**src/rtl/alu_cmd_sequencer.sv**
```systemverilog
// Command FIFO plus a one-at-a-time issue/capture sequencer in front of the registered ALU32.
// Each result is returned with its caller tag over a valid/ready port, in FIFO order.
module alu_cmd_sequencer #(
    parameter int WIDTH = 32,
    parameter int DEPTH = 4,
    parameter int TAG_W = 4
) (
    input  logic                     clk,
    input  logic                     rst,
    input  logic                     cmd_valid,
    output logic                     cmd_ready,
    input  logic [WIDTH-1:0]         cmd_a,
    input  logic [WIDTH-1:0]         cmd_b,
    input  logic [3:0]               cmd_func,
    input  logic [TAG_W-1:0]         cmd_tag,
    output logic [WIDTH-1:0]         alu_a,
    output logic [WIDTH-1:0]         alu_b,
    output logic [3:0]               alu_func,
    input  logic [WIDTH-1:0]         alu_result,
    output logic                     res_valid,
    input  logic                     res_ready,
    output logic [WIDTH-1:0]         res_data,
    output logic [TAG_W-1:0]         res_tag,
    output logic                     res_err,
    output logic [$clog2(DEPTH):0]   fifo_count,
    output logic                     busy
);
    localparam int PW = $clog2(DEPTH);
    localparam int CW = PW + 1;
    localparam logic [CW-1:0] FULL_COUNT = CW'(DEPTH);
    localparam logic [3:0] FUNC_DIV = 4'b0011;

    typedef enum logic [1:0] {IDLE, EXEC, CAPT, OUT} state_t;

    logic [WIDTH-1:0] mem_a [DEPTH];
    logic [WIDTH-1:0] mem_b [DEPTH];
    logic [3:0]       mem_func [DEPTH];
    logic [TAG_W-1:0] mem_tag [DEPTH];

    state_t           state_q, state_d;
    logic [PW-1:0]    wr_ptr_q, wr_ptr_d;
    logic [PW-1:0]    rd_ptr_q, rd_ptr_d;
    logic [CW-1:0]    count_q, count_d;
    logic [WIDTH-1:0] alu_a_q, alu_a_d;
    logic [WIDTH-1:0] alu_b_q, alu_b_d;
    logic [3:0]       alu_func_q, alu_func_d;
    logic [TAG_W-1:0] tag_q, tag_d;
    logic             err_q, err_d;
    logic             res_valid_q, res_valid_d;
    logic [WIDTH-1:0] res_data_q, res_data_d;
    logic [TAG_W-1:0] res_tag_q, res_tag_d;
    logic             res_err_q, res_err_d;
    logic             push;
    logic             issue;

    assign cmd_ready = (count_q != FULL_COUNT);
    assign push      = cmd_valid && cmd_ready;

    // Contents need no reset: the pointers alone decide what is valid.
    always_ff @(posedge clk) begin
        if (!rst && push) begin
            mem_a[wr_ptr_q]    <= cmd_a;
            mem_b[wr_ptr_q]    <= cmd_b;
            mem_func[wr_ptr_q] <= cmd_func;
            mem_tag[wr_ptr_q]  <= cmd_tag;
        end
    end

    always_comb begin
        state_d     = state_q;
        wr_ptr_d    = wr_ptr_q;
        rd_ptr_d    = rd_ptr_q;
        count_d     = count_q;
        alu_a_d     = alu_a_q;
        alu_b_d     = alu_b_q;
        alu_func_d  = alu_func_q;
        tag_d       = tag_q;
        err_d       = err_q;
        res_valid_d = res_valid_q;
        res_data_d  = res_data_q;
        res_tag_d   = res_tag_q;
        res_err_d   = res_err_q;
        issue       = 1'b0;

        case (state_q)
            IDLE: begin
                if (count_q != '0) begin
                    issue   = 1'b1;
                    state_d = EXEC;
                end
            end
            EXEC: state_d = CAPT;
            CAPT: begin
                res_data_d  = alu_result;
                res_tag_d   = tag_q;
                res_err_d   = err_q;
                res_valid_d = 1'b1;
                state_d     = OUT;
            end
            OUT: begin
                if (res_ready) begin
                    res_valid_d = 1'b0;
                    if (count_q != '0) begin
                        issue   = 1'b1;
                        state_d = EXEC;
                    end else begin
                        state_d = IDLE;
                    end
                end
            end
            default: state_d = IDLE;
        endcase

        if (issue) begin
            alu_a_d    = mem_a[rd_ptr_q];
            alu_b_d    = mem_b[rd_ptr_q];
            alu_func_d = mem_func[rd_ptr_q];
            tag_d      = mem_tag[rd_ptr_q];
            err_d      = (mem_func[rd_ptr_q] == FUNC_DIV) && (mem_b[rd_ptr_q] == '0);
            rd_ptr_d   = rd_ptr_q + PW'(1);
        end

        if (push) begin
            wr_ptr_d = wr_ptr_q + PW'(1);
        end

        // Push and pop together leave the occupancy unchanged.
        case ({push, issue})
            2'b10:   count_d = count_q + CW'(1);
            2'b01:   count_d = count_q - CW'(1);
            default: count_d = count_q;
        endcase
    end

    always_ff @(posedge clk) begin
        if (rst) begin
            state_q     <= IDLE;
            wr_ptr_q    <= '0;
            rd_ptr_q    <= '0;
            count_q     <= '0;
            alu_a_q     <= '0;
            alu_b_q     <= '0;
            alu_func_q  <= '0;
            tag_q       <= '0;
            err_q       <= 1'b0;
            res_valid_q <= 1'b0;
            res_data_q  <= '0;
            res_tag_q   <= '0;
            res_err_q   <= 1'b0;
        end else begin
            state_q     <= state_d;
            wr_ptr_q    <= wr_ptr_d;
            rd_ptr_q    <= rd_ptr_d;
            count_q     <= count_d;
            alu_a_q     <= alu_a_d;
            alu_b_q     <= alu_b_d;
            alu_func_q  <= alu_func_d;
            tag_q       <= tag_d;
            err_q       <= err_d;
            res_valid_q <= res_valid_d;
            res_data_q  <= res_data_d;
            res_tag_q   <= res_tag_d;
            res_err_q   <= res_err_d;
        end
    end

    assign alu_a      = alu_a_q;
    assign alu_b      = alu_b_q;
    assign alu_func   = alu_func_q;
    assign res_valid  = res_valid_q;
    assign res_data   = res_data_q;
    assign res_tag    = res_tag_q;
    assign res_err    = res_err_q;
    assign fifo_count = count_q;
    assign busy       = (state_q != IDLE);

endmodule

```
**config.mk**
```make
export PLATFORM = ihp-sg13g2
export DESIGN_NAME = alu_cmd_sequencer
export DESIGN_NICKNAME = d
export VERILOG_FILES = /design/src/rtl/alu_cmd_sequencer.sv
export SDC_FILE = /design/constraint.sdc
export NUM_CORES = 1
export LEC_CHECK = 0
export BUFFER_PORTS_ARGS = -buffer_cell sg13g2_buf_1
export CAP_MARGIN = 5
export CORE_ASPECT_RATIO = 1.25
export CORE_MARGIN = 20
export CORE_UTILIZATION = 58
export DETAILED_ROUTE_END_ITERATION = 16
export PLACE_DENSITY = 0.88
export SYNTH_ARGS = -nofsm -noshare
export SYNTH_HDL_FRONTEND = slang
export SYNTH_SLANG_ARGS = --single-unit
```
**constraint.sdc**
```tcl
create_clock -name clk -period 1.55 [get_ports clk]
set_input_delay 0.0775 -clock clk [delete_from_list [all_inputs] [get_ports clk]]
set_output_delay 0.0775 -clock clk [all_outputs]
set_load 0.005 [all_outputs]
```
Word-level counts from Yosys, hierarchy flattened. Memory sizes are Yosys's and may differ from the RTL's. A register that Yosys moved wholly into a read port is not among the register bits. Cells that the tools add are included.

Input bits: 108. Memories kept: 4. Output and inout port bits: 111. Word-level logic and storage cells: 56. Bits in registers: 84. RAM bits: 288.

Memories: mem_a (words 4, width 32, read ports 1, clocked after Yosys merged registers in 1, write ports 1, RTL line 35) `logic [WIDTH-1:0] mem_a [DEPTH];`; mem_b (words 4, width 32, read ports 1, clocked after Yosys merged registers in 1, write ports 1, RTL line 36) `logic [WIDTH-1:0] mem_b [DEPTH];`; mem_func (words 4, width 4, read ports 1, clocked after Yosys merged registers in 1, write ports 1, RTL line 37) `logic [3:0] mem_func [DEPTH];`; mem_tag (words 4, width 4, read ports 1, clocked after Yosys merged registers in 1, write ports 1, RTL line 38) `logic [TAG_W-1:0] mem_tag [DEPTH];`.

Reductions and logical operators: 12. Equality and inequality tests: 9. $add $sub $neg: 4. Muxes and demuxes: 16.

Operators with widths (count): $logic_not 32->1 (1); $mux 2 (6); $pmux 2 s4 (1); $eq 2x2->1 const B (3); $mux 1 (6); $pmux 3 s2 (1); $reduce_bool 2->1 (3); $add 2x1->2 const B (2); $eq 2x1->1 const B (2); $eq 4x2->1 const B (1); $ne 2x2->1 const B (2); $pmux 1 s2 (2); $reduce_and 2->1 (2); $add 3x1->3 const B (1); $logic_and 1x1->1 (3); $ne 3x3->1 const B (1); $reduce_bool 3->1 (1); $sub 3x1->3 const B (1); $logic_not 2->1 (1); $logic_not 1->1 (1).

Logic depth before layout (Yosys ltp). Gate-level depths: netlist of the first run.

Depth in word-level cells: 6. Depth in mapped cells: 8. Mapped depth without buffers: 5.

Worst setup path after synthesis of the first run. Ideal clock, no wire load.

Kind: register to register. Start: register with a tool-made name. End: register err_q. Stages on the path, launching flop included: 8. Path buffers: 2. Setup time: 0.129 ns. Arrival: 1.034 ns. Clock period less this slack: 1.163 ns. Data required time: 1.421 ns. Slack: 0.387 ns. Cell sequence: dfrbpq_1 -> buf_16 -> buf_16 -> mux4_1 -> nor4_2 -> and2_1 -> nand4_1 -> o21ai_1.

RTL lines: end signal: assignment (RTL line 159) `err_q <= err_d;`; end: declaration (RTL line 48) `logic err_q, err_d;`.

Worst setup path after layout of the first run.
Start: register count_q[1] (netlist: fifo_count[1]). End: memory mem_a[2][4].

Longest elaborated chain between the ends: 5.

Ends and longest elaborated chain: start: declaration (RTL line 43) `logic [CW-1:0] count_q, count_d;`; start signal: assignment (RTL line 154) `count_q <= count_d;`; $ne 3x3->1 (RTL line 56) `assign cmd_ready = (count_q != FULL_COUNT);`; $logic_and 1x1->1 (RTL line 57) `assign push = cmd_valid && cmd_ready;`; $logic_and 1x1->1 (RTL line 61) `if (!rst && push) begin`; $mux 1 (RTL line 61); $mux 1 (implied by the code) (RTL line 62) `mem_a[wr_ptr_q] <= cmd_a;`; end: declaration (RTL line 35).

No other way between the ends.

==> impl_results.md, run 1 <==
* Status: finished, final reports clean
* Worst-Margin Slew at 411.7 ps
* Count leader, synth: dfrbpq_1
* DP Area at 0.03735 mm^2
* Vias in the first global route at 13080
* Post-CTS Setup Repair Bufs at 0
* FP Rows at 69
* Origin of the worst setup path: fifo_count[1]$_SDFFE_PP0P_
* Critical path startpoint category: flop
* Data arrival, critical path at 1640 ps
* CTS Buffer Depth at 3
* Worst slew margin at 83.58%
* Synthesized area per cell at 26.07 um^2
* Slowest-stage cell, CP: buf_2
* Fmax at 698.0 MHz
* Worst skew pair latency at 350 ps
* Avg WL per Cell at 32.82 um
* Period utilization at 92.43%
* WL Metal2 at 39710 um
* Top post-synthesis cells by area: dfrbpq_1 61%, mux2_1 16%, mux4_1 8.3%
* Critical path's top delay family: buffers and inverters
* TritonRoute pass-1 iters at 5
* IR drop worst, VDD at 0.03778 V
* DRC Markers at 0
* HP Start: cmd_valid
* Synth area leader: dfrbpq_1
* Layout cell share with drive strength beyond 1 at 6.569%
* Num Clock Sinks at 410
* Post-Route Setup TNS at 0 ps
* Metal4 routed WL at 4781 um
* Max Fanout on Critical Path at 8
* Placed cells at 1944
* Post-layout net count at 2221
* Metal3 WL at 24960 um
* Die Wd at 252.9 um
* Htree depth at 3
* N_taps at 0
* Seq/Total Area, Yosys at 61.11%
* Worst path required time at 1750 ps
* I/O pin total at 219
* GRT Overall Usage at 11.64%
* HPWL Detailed at 48210 um
* Critical path capture point type: flop
* # setup viols final at 0
* CP cell instances: nor2_2 > nand2_1 > nand2_2 > nor4_1 > buf_2 > buf_4 > mux2_1
* Synth cell types at 34
* Final critical-path required period at 1433 ps
* Max-fanout violation count at 0
* Final std cells w/o fill at 2117
* RSZ-0062 raised after global routing: no
* CTS tree: built
* Core area at 0.05546 mm^2
* Critical R2R Launch: fifo_count[1]$_SDFFE_PP0P_
* Share of the synthesized area in the top cell type at 61.11%
* Grt total ovfl at 0
* Area of the mapped netlist at 0.03287 mm^2
* Synth cell count leaders: 410 x dfrbpq_1, 288 x mux2_1, 225 x nand2_1, 113 x a21oi_1, 72 x mux4_1
* Initial DRC Count at 787
* Pwr dens at 844.0 mW/mm^2
* Post-layout util at 75.56%
* Syn. warnings at 1
* Max-Cap Viols at 0
* CTS Buf Count at 61
* Fin. max-slew vios at 0
* CTS Root Cell: buf_8
* First-pass GRT wire length at 103200 um
* Port bufs at 218
* Endpoints failing hold at 0
* Cell count after synthesis at 1261
* Routed Antenna Nets at 0
* Clk_skew at 14.13 ps
* WL final at 69480 um
* Final hold slack at 88.00 ps
* Vias per cell at 5.914
* Design area at 0.04190 mm^2
* Die Span Y at 306.2 um
* Vias at 12520
* Leakage at 1210 nW
* Ys flop type: dfrbpq_1
* Initial Utilization at 59.27%
* Area Growth Syn to Fin at 27.48%
* Max stage delay on crit path at 250 ps
* WS Path Type: reg2reg
* CP bufs+invs at 2
* Synthesis-stage register bit count at 410
* Reg clk slew, reported paths at 30 ps
* HP Class: in2reg
* Largest net degree at the start of global routing at 9
* Initial antenna violation count at 1
* Placer Congestion at 0.5429
* Die area at 0.07743 mm^2
==> per-layer routing <==
metal	up-vias	share of wire [%]	GRT usage, %
Metal2	5871	57	32.20
Metal5	-	0.043	0
Metal1	6198	-	-
Metal3	447	36	14.82
Metal4	4	6.9	1.735
==> registers in the layout, summed over array words and instances, names as in the netlist, 2 cells and up, named ones only <==
signal,cells
wr_ptr_q,2
mem_b,128
fifo_count,3
alu_func,4
res_data,32
alu_a,32
mem_a,128
alu_b,32
res_tag,4
state_q,2
mem_func,16
tag_q,4
mem_tag,16
rd_ptr_q,2
==> layout by cell type, fill, tap and decap left out <==
master,n
a21o_1,1
a21oi_1,113
a21oi_2,1
and2_1,1
and3_1,2
and4_1,1
antennanp,1
buf_1,303
buf_16,57
buf_2,40
buf_4,9
buf_8,23
dfrbpq_1,409
dfrbpq_2,1
dlygate4sd3_1,106
inv_1,7
mux2_1,288
mux4_1,72
nand2_1,225
nand2_2,1
nand2b_1,1
nand3_1,4
nand4_1,4
nor2_1,10
nor2_2,1
nor2b_1,1
nor3_1,2
nor3_2,1
nor4_1,6
nor4_2,5
o21ai_1,2
or2_1,1
or3_1,1
or4_1,1
tiehi,410
xnor2_1,5
xor2_1,1
==> repair_timing <==
action,4_1_cts,5_1_grt
hold buffers,105,1
endpoints found under the hold margin,317,1
resized for setup,0,4
endpoints found under the setup margin,0,1
==> worst reg2reg max path: stages, from the launching register on <==
cell	delay (ps)
dfrbpq_1	230
nor2_2	60
nand2_1	60
nand2_2	70
nor4_1	230
buf_2	250
buf_4	190
mux2_1	210
==> cells by family after synthesis <==
logic type | count (synthesis) | synth area share (%)
AO/OA/AOI/OAI | 117 | 3.257
flip-flops | 410 | 61.11
XOR/XNOR | 6 | 0.2650
AND/OR/NAND/NOR | 268 | 6.414
buffers and inverters | 99 | 4.692
other | 1 | 0.02208
multiplexers | 360 | 24.24
==> cell type report <==
class,count,area [um^2]
diodes,1,5.443
flip-flops and latches,410,20090
repair buffers,472,4754
clock buffers,66,2798
fillers,1952,13560
tie cells,410,2976
inverters,7,38.10
multi-input cells,751,11250
==> path summary, 6_finish.rpt <==
kind	end	slack, ps	cells past startpoint
setup / recovery	mem_a[2][4]$_DFFE_PP_	120	7
hold / removal	wr_ptr_q[0]$_SDFFE_PP0P_	90	5
setup reg to reg	mem_a[2][4]$_DFFE_PP_	120	7
hold reg to reg	res_tag[0]$_SDFFE_PP0P_	300	2
==> where the power goes <==
part / switching (mW) / total (mW) / internal, mW
clock network: 3.10 / 8.83 / 5.73
registers: 1.26 / 19.9 / 18.6
logic: 3.15 / 6.65 / 3.50
total: 7.51 / 35.4 / 27.9
==> metrics by stage <==
stage / total power, mW / setup slack [ps]
6_report: 35.37 / 117.4
2_1_floorplan: 24.14 / 386.7
5_1_grt: 36.50 / 19.29
3_3_place_gp: 25.80 / 66.27
3_5_place_dp: 26.16 / 34.19
4_1_cts: 35.08 / 21.66
Note: power is estimated with default switching activity, not from simulation.
==> run 2, diff against run 1 <==
--- a/config.mk
+++ b/config.mk
@@ -10,3 +10,3 @@
 export CORE_ASPECT_RATIO = 1.25
-export CORE_MARGIN = 20
+export CORE_MARGIN = 25
 export CORE_UTILIZATION = 58
@@ -14,2 +14,3 @@
 export PLACE_DENSITY = 0.88
+export RECOVER_POWER = 25
 export SYNTH_ARGS = -nofsm -noshare
==> constraint.sdc (replaced) <==
create_clock -name clk -period 1.55 [get_ports clk]
set_input_delay 0.465 -clock clk [delete_from_list [all_inputs] [get_ports clk]]
set_output_delay 0.465 -clock clk [all_outputs]
set_load 0.005 [all_outputs]
==> run 2 against run 1 <==
  * Sequential share of layout area up 1.6 points
  * Design area decreased by 3.3%
  * Critical path depth unchanged
  * Combinational power fell by 3%
  * Non-clock buffer count decreased by 82
  * First-iteration DRC count decreased by 33%
  * Setup slack worse by 54 ps
  * Global-route usage fell by 1.9 points
  * Utilization is 3.4 points lower
  * Via count decreased by 7.8%
  * Critical path type unchanged
  * Largest cell class unchanged
  * Largest power group unchanged
==> impl_results.md, run 2 (synthesized netlist as in run 1, its figures left out) <==
* Status: finished, final reports clean
* Initial antenna violation count at 1
* Reg-to-reg critical path endpoint: err_q$_SDFFE_PP0P_
* WL final at 62460 um
* Metal3 WL at 23820 um
* Design area at 0.04052 mm^2
* Initial Utilization at 58.55%
* CP cell instances: buf_8 > buf_8 > buf_2 > mux4_1 > nor4_1 > nand4_1 > o21ai_1
* Reg clk slew, reported paths at 30 ps
* N_taps at 0
* Avg WL per Cell at 30.71 um
* Max-fanout violation count at 0
* Largest net degree at the start of global routing at 9
* Endpoints failing hold at 0
* Vias in the first global route at 12340
* Pwr dens at 863.7 mW/mm^2
* HP Class: reg2reg
* CTS tree: built
* Max-Cap Viols at 0
* Die area at 0.08313 mm^2
* Grt total ovfl at 0
* Initial DRC Count at 530
* Hold buffer count at cts at 0
* Post-layout net count at 2139
* Area Growth Syn to Fin at 23.26%
* Largest regs: mem_a (128), mem_b (128)
* Placer Congestion at 0.5194
* Worst skew pair latency at 340 ps
* Max stage delay on crit path at 300 ps
* Fin. max-slew vios at 0
* CTS Buffer Depth at 3
* IR drop worst, VDD at 0.02886 V
* Fmax at 672.8 MHz
* Worst reg2reg path depth at 7
* DP Area at 0.03772 mm^2
* Placed cells at 1968
* WL Metal2 at 37010 um
* Die Wd at 262.9 um
* FP Rows at 70
* Vias at 11540
* Post-CTS Setup Repair Bufs at 0
* GRT Overall Usage at 9.738%
* Worst path required time at 1760 ps
* Pre-CTS setup slack at -61.86 ps
* HPWL Detailed at 49010 um
* Critical path capture point type: flop
* Max Fanout on Critical Path at 8
* CP bufs+invs at 3
* TritonRoute pass-1 iters at 4
* Vias per cell at 5.675
* Critical path startpoint category: flop
* Port bufs at 218
* Post-Route Setup TNS at 0 ps
* FF-to-FF setup slack at 60 ps
* Most frequent cells in the layout: 410 x tiehi, 409 x dfrbpq_1, 317 x buf_1
* Data arrival, critical path at 1700 ps
* HP Start: tag_q[3]$_SDFFE_PP0P_
* Worst setup margin at 63.72 ps
* Commonest non-fill, non-tap cell in the layout: tiehi
* Worst slew margin at 88.60%
* CTS Root Cell: buf_8
* Slowest-stage cell, CP: mux4_1
* Num Clock Sinks at 410
* DRC Markers at 0
* Final critical-path required period at 1486 ps
* Layout cell share with drive strength beyond 1 at 7.276%
* RSZ-0062 raised after global routing: no
* First-pass GRT wire length at 93050 um
* # setup viols final at 0
* Die Span Y at 316.2 um
* Routed Antenna Nets at 0
* Metal4 routed WL at 1606 um
* Core area at 0.05614 mm^2
* Worst-Margin Slew at 285.7 ps
* WS Path Type: reg2reg
* Critical path's top delay family: simple AND/OR/NAND/NOR gates
* CTS Buf Count at 61
* Final hold slack at 289.6 ps
* Leakage at 1289 nW
* Cell mode on critical path: buf_8
* Period utilization at 95.89%
* Htree depth at 3
* Antenna Cells at 0
* Clk_skew at 14.67 ps
* Worst hold endpoint: res_tag[3]$_SDFFE_PP0P_
* Final std cells w/o fill at 2034
* Hold path cells at 2
* I/O pin total at 219
## run 2: cell types whose count changed in the layout (fill, tap and decap cells not counted)
| cell | before | now |
|---|---|---|
| buf_1 | 303 | 317 |
| nor4_2 | 5 | 6 |
| nor2_2 | 1 | 0 |
| buf_8 | 23 | 31 |
| buf_2 | 40 | 35 |
| nor4_1 | 6 | 5 |
| a21oi_2 | 1 | 0 |
| a21oi_1 | 113 | 114 |
| antennanp | 1 | 0 |
| buf_4 | 9 | 16 |
| dlygate4sd3_1 | 106 | 0 |
| nor2_1 | 10 | 11 |
## run 2: power by group
group          internal [mW]  switching [mW]  total, mW
Clock                   5.73            3.02       8.75
Sequential              18.6            1.15       19.8
Combinational           3.47            3.00       6.47
## run 2: worst max path at each step
stage / endpoint / depth (start not counted)
floorplan: err_q$_SDFFE_PP0P_ / 6
finish: err_q$_SDFFE_PP0P_ / 7
CTS: mem_func[2][1]$_DFFE_PP_ / 8
detailed placement: mem_b[0][28]$_DFFE_PP_ / 6
global route: err_q$_SDFFE_PP0P_ / 7
global placement: mem_b[3][5]$_DFFE_PP_ / 7
## run 2: repair_timing
action / 4_1_cts / 5_1_grt
pin swaps: 0 / 1
resized for setup: 1 / 4
endpoints found under the setup margin: 1 / 47
## run 2: worst min-delay path, delay by kind of cell, from the launching register on
| family | cells | cell delay [ps] |
|---|---|---|
| simple gates | 1 | 30 |
| compound gates | 1 | 50 |
| flops | 1 | 170 |
## run 2: metal layers
layer / track usage (%) / part of all wire (%) / vias up
Metal1: - / - / 6012
Metal2: 27.15 / 59 / 5310
Metal3: 13.22 / 38 / 218
Metal4: 0.1468 / 2.6 / 2
Metal5: 0 / 0.035 / -
## run 2: cell type report
cell class,instances,area (um^2)
Multi-Input combinational cell,751,11250
Fill cell,2192,15620
Clock buffer,66,2798
Sequential cell,410,20090
Tie cell,410,2976
Timing Repair Buffer,390,3369
Inverter,7,38.10
## run 2: through the flow
stage	util, %	power (mW)
after floorplan	-	24.14
after CTS	72.19	35.09
final	72.17	34.99
after detailed placement	67.18	26.32
after global routing	72.17	36.21
after global placement	67.18	25.97
==> run 3, diff against run 2 <==
Settings changed: REMOVE_ABC_BUFFERS set to 1.
==> run 3 against run 2 <==
  * Sequential power hardly changed
  * Clock skew is 2.9 ps lower
  * Cell count is 0.74% lower
  * First-iteration DRC count stayed put
  * Non-clock buffer count is 15 lower
  * Utilization is 0.30 points higher
  * Critical path depth is 1 lower
  * Register-to-register slack better by 40 ps
  * Design area is 0.42% higher
  * Global-route usage is 0.11 points lower
  * Routed wire length is 1.6% lower
  * Largest cell class unchanged
==> impl_results.md, run 3 (synthesized netlist as in run 1, its figures left out) <==
* Max Fanout on Critical Path at 6
* FF-to-FF setup slack at 100 ps
* Placed cells at 1953
* HPWL Detailed at 47300 um
* Worst path required time at 1750 ps
* Clk_skew at 11.78 ps
* Num Clock Sinks at 410
* Final std cells w/o fill at 2019
* Initial antenna violation count at 0
* Fin. max-slew vios at 0
* IR drop worst, VDD at 0.03879 V
* Pre-CTS setup slack at -1.012 ps
* FP Rows at 70
* HP Start: alu_b[11]$_SDFFE_PP0P_
* Vias at 11320
* Vias in the first global route at 12460
* Htree depth at 3
* Post-Route Setup TNS at 0 ps
* CTS resizes at 0
* I/O pin total at 219
* Final hold slack at 292.7 ps
* Final critical-path required period at 1450 ps
* Die Wd at 262.9 um
* Port bufs at 218
* Leakage at 1283 nW
* Antenna Cells at 0
* CTS Buf Count at 61
* Grt total ovfl at 0
* Critical path capture point type: flop
* Avg WL per Cell at 30.44 um
* Max-Cap Viols at 0
* Area Growth Syn to Fin at 23.78%
* Pwr dens at 858.6 mW/mm^2
* Initial DRC Count at 530
* Worst-Margin Slew at 313.6 ps
* Die area at 0.08313 mm^2
* HP Class: reg2reg
* Placer Congestion at 0.5422
* TritonRoute pass-1 iters at 4
* Status: finished, final reports clean
* Max-fanout violation count at 0
* Endpoints failing hold at 0
* Worst slew margin at 87.49%
* Reg clk slew, reported paths at 30 ps
* FF/Latch Area at 0.02009 mm^2
* Initial Utilization at 58.55%
* Hold buffer count at cts at 0
* WL final at 61460 um
* Post-CTS Setup Repair Bufs at 0
* WS Path Type: reg2reg
* Routed Antenna Nets at 0
* N_taps at 0
* First-pass GRT wire length at 92910 um
* GRT Overall Usage at 9.629%
* Vias per cell at 5.608
* CTS tree: built
* DRC Markers at 0
* Worst skew pair latency at 340 ps
* Post-layout net count at 2124
* Largest net degree at the start of global routing at 9
* CTS Root Cell: buf_8
* Fillers at 2215
* Multi-input logic area at 0.01123 mm^2
* Core area at 0.05614 mm^2
* Layout cell share with drive strength beyond 1 at 7.677%
* Top metal layer carrying routed signals: Metal5
* Data arrival, critical path at 1650 ps
* CTS Buffer Depth at 3
* # setup viols final at 0
* Critical path startpoint category: flop
* Period utilization at 93.53%
* Most frequent cells in the layout: 410 x dfrbpq_1, 410 x tiehi, 293 x buf_1
* Die Span Y at 316.2 um
* Fmax at 689.8 MHz
* RSZ-0062 raised after global routing: no
* Metal4 routed WL at 1167 um
* WL Metal2 at 34400 um
* Worst setup margin at 100.3 ps
* Metal3 WL at 25870 um
* Largest regs: mem_a (128), mem_b (128)
## run 3: worst max-delay path, cell delays in order, from the launching register on
cell and delay (ps):
dfrbpq_1 230, buf_8 130, buf_4 140, mux4_1 260, nor4_1 260, nand4_1 170
o21ai_1 120
## run 3: where the power goes
part	switching, mW	internal (mW)
Combinational	2.88	3.52
Clock	3.00	5.73
Sequential	1.17	18.6
## run 3: stage by stage
step | util [%] | power (mW) | area, um^2
after floorplan | - | 24.02 | 34330
after global placement | 67.55 | 26.01 | 37920
after detailed placement | 67.55 | 26.35 | 37920
after CTS | 72.54 | 35.10 | 40720
after global routing | 72.48 | 36.22 | 40690
final | 72.48 | 34.93 | 40690
## run 3: cell type report
class	instances	area share (%)
clock buffer	66	6.877
inverter	7	0.09365
multi-input combinational	751	27.61
sequential	410	49.37
tie	410	7.314
timing repair buffer	375	8.741
## run 3: path summary, 6_finish.rpt
kind | end | depth (start not counted)
max reg2reg | err_q$_SDFFE_PP0P_ | 6
max | err_q$_SDFFE_PP0P_ | 6
min | alu_b[11]$_SDFFE_PP0P_ | 2
min reg2reg | alu_b[11]$_SDFFE_PP0P_ | 2
## run 3: routing by layer
layer | global-route usage (%) | up-vias
Metal1 | - | 6009
Metal2 | 25.10 | 5158
Metal3 | 14.50 | 151
Metal4 | 0.06815 | 4
Metal5 | 0 | -
